===== config.mk =====
export PLATFORM = asap7
export DESIGN_NAME = log_mem_reader
export DESIGN_NICKNAME = d
export VERILOG_FILES = /design/src/rtl/log_mem_reader.sv
export SDC_FILE = /design/constraint.sdc
export NUM_CORES = 1
export LEC_CHECK = 0
export BUFFER_PORTS_ARGS = -buffer_cell BUFx3_ASAP7_75t_R
export CAP_MARGIN = 20
export CORE_ASPECT_RATIO = 0.7
export CORE_MARGIN = 2
export CORE_UTILIZATION = 50
export CORNER = WC
export DETAILED_ROUTE_END_ITERATION = 8
export PLACE_DENSITY = 0.72
export SLEW_MARGIN = 20
export SYNTH_ARGS = -nofsm -noshare
export SYNTH_HDL_FRONTEND = slang
export SYNTH_SLANG_ARGS = --single-unit

===== constraint.sdc =====
# times in ps, capacitances in fF
create_clock -name i_clock -period 500 [get_ports i_clock]
set_input_delay 125 -clock i_clock [delete_from_list [all_inputs] [get_ports i_clock]]
set_output_delay 125 -clock i_clock [all_outputs]
set_load 0.5 [all_outputs]

===== src/rtl/log_mem_reader.sv =====
// log_mem_reader: streams the circular log RAM oldest-first over valid/ready.
// A 2-entry skid buffer absorbs the 1-cycle RAM read latency under backpressure.
// Ports: i_clock, i_reset (async, active-high); i_start/i_wr_ptr/i_full dump
//   request and writer snapshot; o_rd_en/o_rd_addr/i_rd_data RAM read port;
//   o_data/o_valid/i_ready sample stream; o_busy/o_done dump status.
// Config: define LOG_RD_LAST_EN to add o_last (high on the final sample).
module log_mem_reader #(
    parameter int NB_DATA = 16,
    parameter int NB_ADDR = 10
) (
    input  logic               i_clock,
    input  logic               i_reset,
    input  logic               i_start,
    input  logic [NB_ADDR-1:0] i_wr_ptr,
    input  logic               i_full,
    output logic               o_rd_en,
    output logic [NB_ADDR-1:0] o_rd_addr,
    input  logic [NB_DATA-1:0] i_rd_data,
    output logic [NB_DATA-1:0] o_data,
    output logic               o_valid,
    input  logic               i_ready,
    output logic               o_busy,
`ifdef LOG_RD_LAST_EN
    output logic               o_done,
    output logic               o_last
`else
    output logic               o_done
`endif
);

    localparam logic [NB_ADDR:0] FULL_CNT = {1'b1, {NB_ADDR{1'b0}}};
    localparam logic [NB_ADDR:0] CNT_ONE  = {{NB_ADDR{1'b0}}, 1'b1};

    typedef enum logic [1:0] {
        S_IDLE,
        S_READ,
        S_DRAIN,
        S_DONE
    } state_t;

    state_t             state_q;
    state_t             state_d;
    logic [NB_ADDR-1:0] addr_q;
    logic [NB_ADDR:0]   rd_left_q;
    logic [NB_ADDR:0]   rem_q;
    logic [NB_ADDR:0]   start_cnt;
    logic               pend_q;
    logic [1:0]         occ_q;
    logic [1:0]         occ_d;
    logic               head_q;
    logic               tail_q;
    logic [NB_DATA-1:0] skid_q [2];
    logic               start_ok;
    logic               have_data;
    logic               issue;
    logic               push;
    logic               pop;

    // Datapath: a read may only be issued while buffered words plus the
    // word in flight leave room, so returning data can always be stored.
    // While the buffer is empty the in-flight word is presented directly;
    // it is still written into the buffer, so an unaccepted word stays put.
    always_comb begin
        start_cnt = i_full ? FULL_CNT : {1'b0, i_wr_ptr};
        start_ok  = (state_q == S_IDLE) && i_start;
        have_data = (occ_q != 2'd0);
        issue     = (state_q == S_READ) &&
                    ((occ_q + {1'b0, pend_q}) < 2'd2);
        push      = pend_q;
        o_valid   = have_data || pend_q;
        pop       = o_valid && i_ready;
        o_data    = have_data ? skid_q[head_q] :
                    (pend_q ? i_rd_data : '0);
        o_rd_en   = issue;
        o_rd_addr = issue ? addr_q : '0;
        unique case ({push, pop})
            2'b10:   occ_d = occ_q + 2'd1;
            2'b01:   occ_d = occ_q - 2'd1;
            default: occ_d = occ_q;
        endcase
    end

`ifdef LOG_RD_LAST_EN
    assign o_last = o_valid && (rem_q == CNT_ONE);
`endif

    always_comb begin
        state_d = state_q;
        o_busy  = 1'b0;
        o_done  = 1'b0;
        unique case (state_q)
            S_IDLE: begin
                if (i_start) begin
                    state_d = (start_cnt == '0) ? S_DONE : S_READ;
                end
            end
            S_READ: begin
                o_busy = 1'b1;
                if (issue && (rd_left_q == CNT_ONE)) begin
                    state_d = S_DRAIN;
                end
            end
            S_DRAIN: begin
                o_busy = 1'b1;
                if (pop && (rem_q == CNT_ONE)) begin
                    state_d = S_DONE;
                end
            end
            S_DONE: begin
                o_done  = 1'b1;
                state_d = S_IDLE;
            end
            default: state_d = S_IDLE;
        endcase
    end

    always_ff @(posedge i_clock or posedge i_reset) begin
        if (i_reset) begin
            state_q <= S_IDLE;
        end else begin
            state_q <= state_d;
        end
    end

    always_ff @(posedge i_clock or posedge i_reset) begin
        if (i_reset) begin
            addr_q    <= '0;
            rd_left_q <= '0;
            rem_q     <= '0;
            pend_q    <= 1'b0;
            occ_q     <= 2'd0;
            head_q    <= 1'b0;
            tail_q    <= 1'b0;
            skid_q[0] <= '0;
            skid_q[1] <= '0;
        end else begin
            pend_q <= issue;
            occ_q  <= occ_d;
            if (start_ok) begin
                addr_q    <= i_full ? i_wr_ptr : '0;
                rd_left_q <= start_cnt;
                rem_q     <= start_cnt;
            end else begin
                if (issue) begin
                    addr_q    <= addr_q + 1'b1;
                    rd_left_q <= rd_left_q - 1'b1;
                end
                if (pop) begin
                    rem_q <= rem_q - 1'b1;
                end
            end
            if (push) begin
                skid_q[tail_q] <= i_rd_data;
                tail_q         <= ~tail_q;
            end
            if (pop) begin
                head_q <= ~head_q;
            end
        end
    end

endmodule

* Word level (Yosys, flattened, before mapping) *
Cells that the tools add are included.

storage, ports and cells
  flip-flop bits (word level) = 71
  bits of input ports = 31
  output and inout port bits = 30
  word-level logic and storage cells = 74

cells by class
  $add $sub $neg = 6
  order comparisons = 4
  eq/ne operators = 10
  muxes and demuxes = 25
  bitwise gates (word level) = 4
  reduce and logical (&&, ||, !) cells = 15

operators by type and width
  cell                                                      number
  two-way mux 16 bit                                        6
  two-way mux 11 bit                                        5
  two-way mux 10 bit                                        4
  bitwise mux 32 bit                                        1
  == test 11 x 1 -> 1 bit, second input constant            2
  subtractor 11 x 1 -> 11 bit, second input constant        2
  demux 16 bit (select 1 bit)                               1
  zero test 11 bit                                          1
  adder 10 x 1 -> 10 bit, second input constant             1
  two-way mux 2 bit                                         4
  case mux 2 bit (4 select lines)                           1
  nonzero test 2 bit                                        4
  == test 2 bit, second input constant                      3
  logical AND 1 bit                                         6
  == test 2 x 1 -> 1 bit, second input constant             2
  greater-or-equal comparator 2 bit, second input constant  2
  inequality test 2 bit, second input constant              2
  inverter 1 -> 2 bit                                       2
  case mux 2 bit (2 select lines)                           1
  AND reduction 3 bit                                       1
  adder 2 x 1 -> 2 bit                                      1
  adder 2 x 1 -> 2 bit, second input constant               1
  zero test 2 bit                                           1
  < comparator 2 x 1 -> 1 bit, second input constant        1
  other kinds (7)                                           9

* Logic depth before layout (Yosys ltp) *
Gate-level depths: netlist of run 1.

  word-level depth = 6
  depth in mapped cells = 8
  depth with buffers taken out = 6

* Least setup slack after synthesis of run 1 *
Ideal clock, no wire load.

  kind = register to register
  start = reg occ_q[1]
  end = reg addr_q[4]
  setup time = 34.7 ps
  data arrival time = 399.1 ps
  data required time = 465.3 ps
  setup slack = 66.2 ps
  cell stages (with the launch flop) = 8
  path buffers = 2
  period minus slack after synthesis = 433.8 ps
  cell sequence = DFFASRHQNx1 > BUFx6f > OR3x1 > AO211x2 > BUFx6f > OR5x1 > XOR2x2 > AO21x1

between the ends
  longest elaborated chain between the ends = 4

ends and longest elaborated chain
  item                                 line  text
  start: declaration                   48    logic [1:0] occ_q;
  start signal: assignment             131   occ_q <= 2'd0;
  start signal: assignment             138   occ_q <= occ_d;
  adder 2 x 1 -> 2 bit                 68    ((occ_q + {1'b0, pend_q}) < 2'd2);
  < comparator 2 bit                   68
  logical AND 1 bit                    67    issue = (state_q == S_READ) &&
  nonzero test 2 bit (no source line)  --
  end signal: assignment               140   addr_q <= i_full ? i_wr_ptr : '0;
  end signal: assignment               145   addr_q <= addr_q + 1'b1;
  end: declaration                     43    logic [NB_ADDR-1:0] addr_q;

No other way between the ends.
A chain may end at the register's enable or synchronous reset.

* Final worst setup path of run 1 *
  start = reg occ_q[0]
  end = out o_data[15]

between the ends
  longest elaborated chain between the ends = 2

ends and longest elaborated chain
  item                line  text
  nonzero test 2 bit  66    have_data = (occ_q != 2'd0);
  two-way mux 16 bit  72    o_data = have_data ? skid_q[head_q] :
  end: declaration    19    output logic [NB_DATA-1:0] o_data,

No other way between the ends.

==> qor.txt, run 1 <==
Internal power: 0.000578 W
Final setup margin: -16.8 ps
Leakage: 707 nW
Arrival time worst endpoint: 392 ps
Clock Latency Late Sink: 91 ps
Worst-Margin Slew: 230 ps
Pwr dens: 12200 nW/µm²
Root buffer cell: BUFx4
#FFs+latches synth: 71
RSZ-0062 raised after global routing: true
Synth top cells by count: DFFASRHQNx1 (71), AO21x1 (61), AND3x1 (39)
Port bufs: 60
Main flop type after synthesis: DFFASRHQNx1
Max-cap violation count: 0
Count leader, synth: DFFASRHQNx1
Flop pwr share: 30.9%
Worst VDD drop: 2950 µV
Simple-Gate Fraction of Synth Area: 19.8%
Power share of the clock group: 11.0%
Worst reg2reg path depth: 8
Reg2reg start: pend_q
RR Endpoint: rem_q[7]
Core Box Area: 116 µm²
Final ANT Viol Nets: 0
NetSw: 0.000317 W
Async S/R FF share, synth: 100%
CP Capture Type: output port
Total CTS buffers: 9
Avg Cell Area, Syn: 0.145 µm²
Synth area leader: DFFASRHQNx1
Starting DRC count in detailed routing: 91
First-pass GRT wire length: 2080 µm
Min cycle time layout: 517 ps
Final-report hold violation count: 0
Die height: 13.2 µm
Dpl cell area: 69.5 µm²
Rows: 33
Adder-cell share of the synthesized area: 0%
Final Max Slew Viols: 0
Clock transition at path regs: 35 ps
CTS Hold Bufs: 0
Mapped Area: 60.3 µm²
CTS tree: done
Complex-gate fraction of the synthesized area: 21.7%
Vias in the first global route: 4022
Critical-path maximum fanout: 16
Post-layout instance area: 73.5 µm²
Layout cell share with drive strength beyond 1: 34.6%
Largest family of logic cells by synthesized area: compound AO/OA/AOI/OAI gates
Post-DP HPWL: 907 µm
Largest net degree at the start of global routing: 34
Worst Path Required: 375 ps
Sw Ratio: 35.4%
Logic pwr share: 58.1%
Avg WL per Cell: 2.06 µm
Fill count: 629
Die width: 17.1 µm
Status: finished with violations
DR vias/cell: 7.12
Setup TNS: -342 ps
Die footprint: 226 µm²
Residual DRC: 0
Area Growth Syn to Fin: 21.9%
TritonRoute pass-1 iters: 4
WL final: 1300 µm
Count of cell types in the netlist: 32
Fmax: 1.93 GHz
Register area share after synthesis: 44.6%
Final Skew: 6.35 ps
Clock Sinks: 71
ANT cells: 0
H-tree Lvls: 3
Share of the synthesized area in the top cell type: 44.6%
Post-synthesis xor/xnor area fraction: 7.45%
CP startpoint kind: register
Initial Util: 51.8%
Post-Synthesis Cells: 415
IO Count: 61
Slew HR: 28.3%
Failing checks: setup timing
Gr ovfl total: 0
Routability cong.: 0.565
Worst min path class: input port to async pin
Ranking of synthesized cells by area: DFFASRHQNx1 (45%), AO21x1 (8.8%), AND3x1 (5.7%)
Yosys warning count: 1
Total GRT Usage: 6.97%
# setup viols final: 28
DR vias: 4502
Register-to-register setup slack: 21 ps
Crit path kind: register to output port
CP startpoint: occ_q[0]
Final nets: 592
Crit path to: o_data[15]
Period utilization: 103%
CTS Buffer Depth: 2
==> final cells by class <==
cell class                 instances  area, µm²  share of cell area (%)
clock buffer                      13       1.68                    2.28
clock inverter                     3      0.262                   0.357
inverter                          27       1.30                    1.77
multi-input combinational        285       29.8                    40.5
sequential                        71       26.9                    36.6
tap                               66       1.92                    2.62
tie                               71       3.11                    4.22
timing repair buffer              96       8.54                    11.6
==> layout by cell type, fill, tap and decap left out, types with 3 or more instances in the layout <==
master	synthesis	final
AND2x2	8	7
AND3x1	39	38
AND4x1	10	10
AO21x1	61	61
AO221x1	6	6
AO22x1	12	12
AO22x2	3	3
AOI21x1	3	3
BUFx10	0	3
BUFx2	24	23
BUFx3	2	64
BUFx4	0	10
BUFx6f	3	5
DFFASRHQNx1	71	71
INVx1	26	24
NAND2x1	22	22
NOR2x1	30	28
OA21x2	33	33
OAI21x1	3	3
OR2x2	3	3
OR3x1	7	7
OR4x1	5	5
OR5x1	4	4
TIEHIx1	1	71
XNOR2x2	17	17
XOR2x2	11	11
==> power by group through the flow <==
stage / clock network, W / registers, W / logic, W
4_1_cts: 0.0000990 / 0.000276 / 0.000502
3_3_place_gp: 0 / 0.000279 / 0.000468
5_1_grt: 0.000103 / 0.000281 / 0.000547
2_1_floorplan: 0 / 0.000275 / 0.000382
6_report: 0.0000983 / 0.000277 / 0.000521
3_5_place_dp: 0 / 0.000280 / 0.000471
==> state kept, by name, summed over array words and instances (netlist names) <==
name	cells
rem_q	11
occ_q	2
state_q	2
head_q	1
pend_q	1
tail_q	1
rd_left_q	11
addr_q	10
skid_q	32
==> per-layer routing <==
metal	vias to the layer above	track usage, %	wire length, µm
M1	1661	-	-
M4	57	2.52	129
M2	2508	16.7	505
M6	0	0	0
M3	276	13.0	622
M5	0	1.88	43
M7	-	0	0
==> worst min path at each step <==
stage / endpoint / cells after the start / slack (ps)
3_5_place_dp: skid_q[1] / 2 / 104
2_1_floorplan: skid_q[25] / 2 / 100
6_report: skid_q[1] / 2 / 63
4_1_cts: skid_q[15] / 2 / 61
3_3_place_gp: skid_q[25] / 2 / 103
5_1_grt: skid_q[22] / 2 / 57
==> stage by stage <==
| step | std cells | total power [W] | setup WS [ps] | util [%] | hold WS [ps] |
|---|---|---|---|---|---|
| 3_5_place_dp | 599 | 0.000751 | 33.0 | 59.7 | 104 |
| 3_3_place_gp | 599 | 0.000747 | 37.8 | 59.7 | 103 |
| 5_1_grt | 632 | 0.000931 | -33.5 | 63.1 | 56.7 |
| 4_1_cts | 624 | 0.000877 | -22.3 | 62.4 | 60.7 |
| 6_report | 632 | 0.000896 | -16.8 | 63.1 | 62.8 |
| 2_1_floorplan | 485 | 0.000657 | 50.4 | - | 99.5 |
==> timing repair <==
| item | 4_1_cts | 5_1_grt |
|---|---|---|
| setup endpoints to repair | 27 | 34 |
| resized for setup | 20 | 7 |
| pin swaps | 3 | 0 |
| setup buffers | 8 | 8 |
| cloned | 1 | 0 |
==> cells by family (layout without fill, tap and decap cells) <==
group / count (synthesis) / after routing
flops: 71 / 71
other cells: 1 / 71
buf+inv: 58 / 139
simple gates: 131 / 131
xor+xnor: 28 / 28
compound gates: 126 / 126
==> worst max-delay path, cell delays in order (launching register included) <==
cell,delay (ps)
DFFASRHQNx1,111
BUFx3,44
AND2x6,46
AND3x1,32
AO21x1,35
BUFx3,28
Note: power is estimated with default switching activity, not from simulation.
==> inputs of run 2 (changes only) <==
Settings changed: ABC_CLOCK_PERIOD_IN_PS set to 500, CORE_UTILIZATION 50 to 45, PLACE_DENSITY 0.72 to 0.66.
==> run 2 against run 1 <==
- the run still ends with setup timing unresolved
- critical path depth grew 1
- critical path type unchanged
- utilization shrank 5.8 points
- clock skew shrank 0.30 ps
- register-to-register slack lost 3 ps
- non-clock buffer count grew 6
==> qor.txt, run 2 (same netlist as run 1, synthesis figures left out) <==
Gr ovfl total: 0 (unchanged)
Period utilization: 106% (+2.5 points)
Largest net degree at the start of global routing: 33 (-2.9%)
Vias in the first global route: 4100 (+1.9%)
Biggest register: skid_q
Die footprint: 244 µm² (+8.1%)
Total CTS buffers: 9 (unchanged)
Worst VDD drop: 3220 µV (+9.2%)
Total GRT Usage: 6.65% (-0.32 points)
First-pass GRT wire length: 2130 µm (+2.6%)
Final Max Slew Viols: 0 (unchanged)
RSZ-0062 raised after global routing: true
Min cycle time layout: 529 ps (+12.4 ps)
Arrival time worst endpoint: 404 ps (+12 ps)
Final-report hold violation count: 0 (unchanged)
Clock Sinks: 71 (unchanged)
Pwr dens: 12200 nW/µm² (+0.32%)
Slew HR: 27.7% (-0.59 points)
Setup TNS: -400 ps (-58.6 ps)
Die width: 17.8 µm (+4.1%)
Final nets: 599 (+1.2%)
Initial Util: 46.4% (-5.4 points)
Fill count: 731 (+16%)
Die height: 13.7 µm (+3.8%)
Clock transition at path regs: 32 ps (-3 ps)
Area Growth Syn to Fin: 23.8%
DR vias/cell: 7.16 (+0.49%)
WL final: 1390 µm (+6.6%)
Max-cap violation count: 0 (unchanged)
Worst-Margin Slew: 231 ps (+1.88 ps)
Layout cell share with drive strength beyond 1: 35.4% (+0.80 points)
CTS Buffer Depth: 2 (unchanged)
Worst reg2reg path depth: 7 (-1)
Cell count after placement: 602 (+0.50%)
Worst min path class: input port to async pin
Max stage delay on crit path: 107 ps (-4 ps)
Avg WL per Cell: 2.16 µm (+4.8%)
Biggest regs: skid_q (32), rd_left_q (11), rem_q (11)
RR Endpoint: addr_q[9]
DR vias: 4603 (+2.2%)
Reg2reg start: occ_q[1]
Final ANT Viol Nets: 0 (unchanged)
CP Cell Sequence: BUFx3 > OAI21x1 > AO211x2 > BUFx6f > NOR2x1 > BUFx3
Critical path's slowest cell: DFFASRHQNx1
CP startpoint kind: register
Final setup margin: -29.2 ps (-12.4 ps)
Status: finished with violations
TritonRoute pass-1 iters: 4 (unchanged)
Most frequent CP cell: BUFx3
H-tree Lvls: 3 (unchanged)
ANT cells: 0 (unchanged)
Layout Cells excl Fill: 643 (+1.7%)
Core Util, Final: 57.4% (-5.8 points)
Starting DRC count in detailed routing: 94 (+3.3%)
Worst Path Required: 375 ps (about the same)
Tot Pwr: 0.000912 W (+1.9%)
# setup viols final: 27 (-3.6%)
Largest register FFs: 32 (unchanged)
Port bufs: 60 (unchanged)
Root buffer cell: BUFx4
IO Count: 61 (unchanged)
Fmax: 1.89 GHz (-2.3%)
Failing checks: setup timing
Routability cong.: 0.564 (about the same)
CP Capture Type: output port
Rows: 35 (+6.1%)
Register-to-register setup slack: 18 ps (-3 ps)
Post-DP HPWL: 927 µm (+2.2%)
CTS tree: done
Critical-path maximum fanout: 7 (-9)
Residual DRC: 0 (unchanged)
Clock Latency Late Sink: 90 ps (about the same)
Hold WS: 56.7 ps (-6.11 ps)
Most frequent cells in the layout: DFFASRHQNx1 (71), TIEHIx1 (71), BUFx3 (68), AO21x1 (61), AND3x1 (38)
Core Box Area: 130 µm² (+12%)
Leakage: 726 nW (+2.6%)
Final Skew: 6.05 ps (-0.296 ps)
Crit path kind: register to output port
## run 2: report_power, final
group / switching (W) / total (W) / internal, W
Combinational: 0.000223 / 0.000536 / 0.000312
Clock: 0.0000445 / 0.0000983 / 0.0000538
Sequential: 0.0000522 / 0.000278 / 0.000226
## run 2: what timing repair did
| item | CTS | global route |
|---|---|---|
| hold buffers | 0 | 0 |
| setup endpoints to repair | 27 | 30 |
| setup buffers | 11 | 10 |
| resized for setup | 19 | 13 |
| cloned | 3 | 2 |
| pin swaps | 3 | 17 |
## run 2: stage by stage
stage	area [µm²]	setup WS, ps
global route	74.6	-44.2
CTS	73.5	-35.6
floorplan	63.4	50.4
detailed placement	69.6	34.7
finish	74.6	-29.2
global placement	69.6	40.3
## run 2: final cells by class
class | count | area (µm²) | area share, %
multi-input cells | 286 | 30.0 | 40.2
clock buffers | 15 | 1.85 | 2.48
flip-flops and latches | 71 | 26.9 | 36.1
well taps | 70 | 2.04 | 2.73
tie cells | 71 | 3.11 | 4.16
inverters | 27 | 1.33 | 1.78
clock inverters | 1 | 0.0729 | 0.0977
repair buffers | 102 | 9.33 | 12.5
## run 2: how the worst max path moves through the flow
| stage | slack, ps | from | endpoint | cells past startpoint |
|---|---|---|---|---|
| floorplan | 50 | i_reset | addr_q[0] | 1 |
| global placement | 40 | pend_q | o_data[2] | 6 |
| detailed placement | 35 | occ_q[1] | rd_left_q[8] | 6 |
| CTS | -36 | pend_q | o_rd_addr[3] | 6 |
| global route | -44 | pend_q | o_rd_addr[3] | 6 |
| finish | -29 | pend_q | o_rd_addr[3] | 6 |
## run 2: critical path: cells and delay by family, from the launching register on
kind,cells,cell delay [ps]
and+or+nand+nor,1,16
DFF,1,107
AOI/OAI and AO/OA,2,79
buffers and inverters,3,111
## run 2: layer usage
metal / vias to the layer above / track usage (%) / routed length, µm / part of all wire (%)
M2: 2566 / 15.7 / 521 / 38
M6: 0 / 0 / 0 / 0
M7: - / 0 / 0 / 0
M3: 305 / 12.4 / 656 / 47
M4: 57 / 2.57 / 158 / 11
M1: 1675 / - / - / -
M5: 0 / 1.98 / 51 / 3.7
==> inputs of run 3 (changes only) <==
Settings changed: CTS_BUF_LIST set to BUFx8_ASAP7_75t_R, SLEW_MARGIN 20 to 30.
==> run 3 against run 2 <==
- the run still ends with setup timing unresolved
- worst setup slack improved by 12 ps
- via count decreased by 1.7%
- clock skew decreased by 2.3 ps
- clock power increased by 14%
- sequential share of layout area decreased by 0.070 points
- largest cell class unchanged
==> qor.txt, run 3 (same netlist as run 1, synthesis figures left out) <==
Pwr dens: 12200 nW/µm² (+0.10%)
CTS tree: done
Die height: 13.7 µm (unchanged)
Total GRT Usage: 6.44% (-0.20 points)
Cell count after placement: 604 (+0.33%)
Period utilization: 103% (-2.4 points)
Reg2reg start: pend_q
Final nets: 590 (-1.5%)
Rows: 35 (unchanged)
Biggest register: skid_q
NetSw: 0.000320 W (+0.27%)
Max-cap violation count: 0 (unchanged)
CTS Buffer Depth: 2 (unchanged)
Worst-Margin Slew: 192 ps (-39.3 ps)
Max stage delay on crit path: 103 ps (-4 ps)
Gr ovfl total: 0 (unchanged)
Most frequent CP cell: BUFx3
RSZ-0062 raised after global routing: true
IO Count: 61 (unchanged)
Worst Path Required: 375 ps (about the same)
Most frequent cells in the layout: DFFASRHQNx1 (71), TIEHIx1 (71), BUFx3 (64), AO21x1 (61), AND3x1 (38)
DR vias/cell: 7.13 (-0.34%)
Fmax: 1.93 GHz (+2.3%)
CP Capture Type: output port
Worst reg2reg path depth: 8 (+1)
DR vias: 4523 (-1.7%)
Sw Ratio: 35.0% (about the same)
Post-DP HPWL: 934 µm (+0.74%)
ANT cells: 0 (unchanged)
Worst path buffer plus inverter count: 3 (unchanged)
Status: finished with violations
WL final: 1370 µm (-1.3%)
Area Growth Syn to Fin: 24.0%
Min cycle time layout: 517 ps (-11.9 ps)
Avg WL per Cell: 2.16 µm (+0.10%)
CTS Hold Bufs: 0 (unchanged)
Clock Sinks: 71 (unchanged)
Final Skew: 3.71 ps (-2.34 ps)
Layout Cells excl Fill: 634 (-1.4%)
Critical-path maximum fanout: 6 (-1)
Register-to-register setup slack: 28 ps (+10 ps)
Post-layout instance area: 74.8 µm² (+0.20%)
Slew HR: 40.0% (+12 points)
Biggest regs: skid_q (32), rd_left_q (11), rem_q (11)
Leakage: 734 nW (+1.0%)
Crit path kind: register to output port
Residual DRC: 0 (unchanged)
Die footprint: 244 µm² (unchanged)
Final-report hold violation count: 0 (unchanged)
Failing checks: setup timing
CP Cell Sequence: BUFx3 > OAI21x1 > AO211x2 > BUFx6f > NOR2x2 > BUFx3
Flop pwr share: 30.6% (about the same)
Total CTS buffers: 9 (unchanged)
Critical path's slowest cell: DFFASRHQNx1
Initial Util: 46.4% (unchanged)
TritonRoute pass-1 iters: 3 (-1)
Die width: 17.8 µm (unchanged)
Vias in the first global route: 3972 (-3.1%)
Power share of the clock group: 12.2% (+1.4 points)
Clock Latency Late Sink: 76 ps (-14 ps)
Final Max Slew Viols: 0 (unchanged)
Crit path max-delay family: buffers and inverters
Layout cell share with drive strength beyond 1: 34.9% (-0.50 points)
RR Endpoint: rem_q[7]
Dpl cell area: 69.9 µm² (+0.42%)
Worst VDD drop: 2790 µV (-13%)
First-pass GRT wire length: 2070 µm (-3.0%)
Largest register FFs: 32 (unchanged)
Worst min path class: input port to async pin
CP startpoint kind: register
Largest net degree at the start of global routing: 35 (+6.1%)
Routability cong.: 0.564 (unchanged)
Core Box Area: 130 µm² (unchanged)
Port bufs: 60 (unchanged)
Internal power: 0.000594 W (+0.31%)
Clock transition at path regs: 22 ps (-10 ps)
Starting DRC count in detailed routing: 141 (+50%)
Final setup margin: -17.3 ps (+11.9 ps)
H-tree Lvls: 3 (unchanged)
Root buffer cell: BUFx8
Final ANT Viol Nets: 0 (unchanged)
Arrival time worst endpoint: 392 ps (-12 ps)
# setup viols final: 20 (-26%)
Logic pwr share: 57.2% (-1.5 points)
-- run 3: area by class of cell --
class                      instances  area (µm²)
tie                               71        3.11
inverter                          27        1.31
clock inverter                     4       0.233
sequential                        71        26.9
clock buffer                      12        2.10
multi-input combinational        286        30.3
timing repair buffer              93        8.75
tap                               70        2.04
fill                             669        55.3
-- run 3: layer usage --
metal / share of wire, % / up-vias / wire, µm / track usage, %
M1: - / 1657 / - / -
M2: 38 / 2508 / 522 / 15.3
M3: 48 / 298 / 651 / 11.9
M4: 11 / 60 / 146 / 2.31
M5: 3.6 / 0 / 49 / 2.11
M6: 0 / 0 / 0 / 0
M7: 0 / - / 0 / 0
-- run 3: how the worst max path moves through the flow --
stage	start	to	slack, ps	depth (start not counted)
3_3_place_gp	pend_q	o_data[2]	40	6
5_1_grt	pend_q	o_rd_addr[9]	-31	6
3_5_place_dp	occ_q[1]	rd_left_q[4]	38	6
2_1_floorplan	i_reset	addr_q[0]	50	1
4_1_cts	pend_q	o_data[0]	-24	6
6_report	pend_q	o_rd_addr[7]	-17	6
-- run 3: what timing repair did --
action,4_1_cts,5_1_grt
gates cloned,0,3
resized for setup,4,25
setup buffers,3,8
pin swaps,0,4
endpoints found under the setup margin,24,27
-- run 3: per-stage QoR --
stage | power (W) | setup WS, ps | util (%) | TNS (ps) | hold WS, ps
after global placement | 0.000747 | 40.3 | 53.5 | 0 | 103
after CTS | 0.000880 | -23.7 | 55.9 | -546 | 74.5
after floorplan | 0.000657 | 50.4 | - | 0 | 99.5
final | 0.000915 | -17.3 | 57.5 | -172 | 73.5
after detailed placement | 0.000757 | 37.5 | 53.7 | 0 | 102
after global routing | 0.000953 | -31.3 | 57.5 | -550 | 74.0
-- run 3: power groups by stage --
stage	logic [W]	clock network, W	registers (W)
global route	0.000551	0.000117	0.000284
detailed placement	0.000476	0	0.000281
CTS	0.000489	0.000113	0.000278
floorplan	0.000382	0	0.000275
finish	0.000523	0.000112	0.000280
global placement	0.000468	0	0.000280
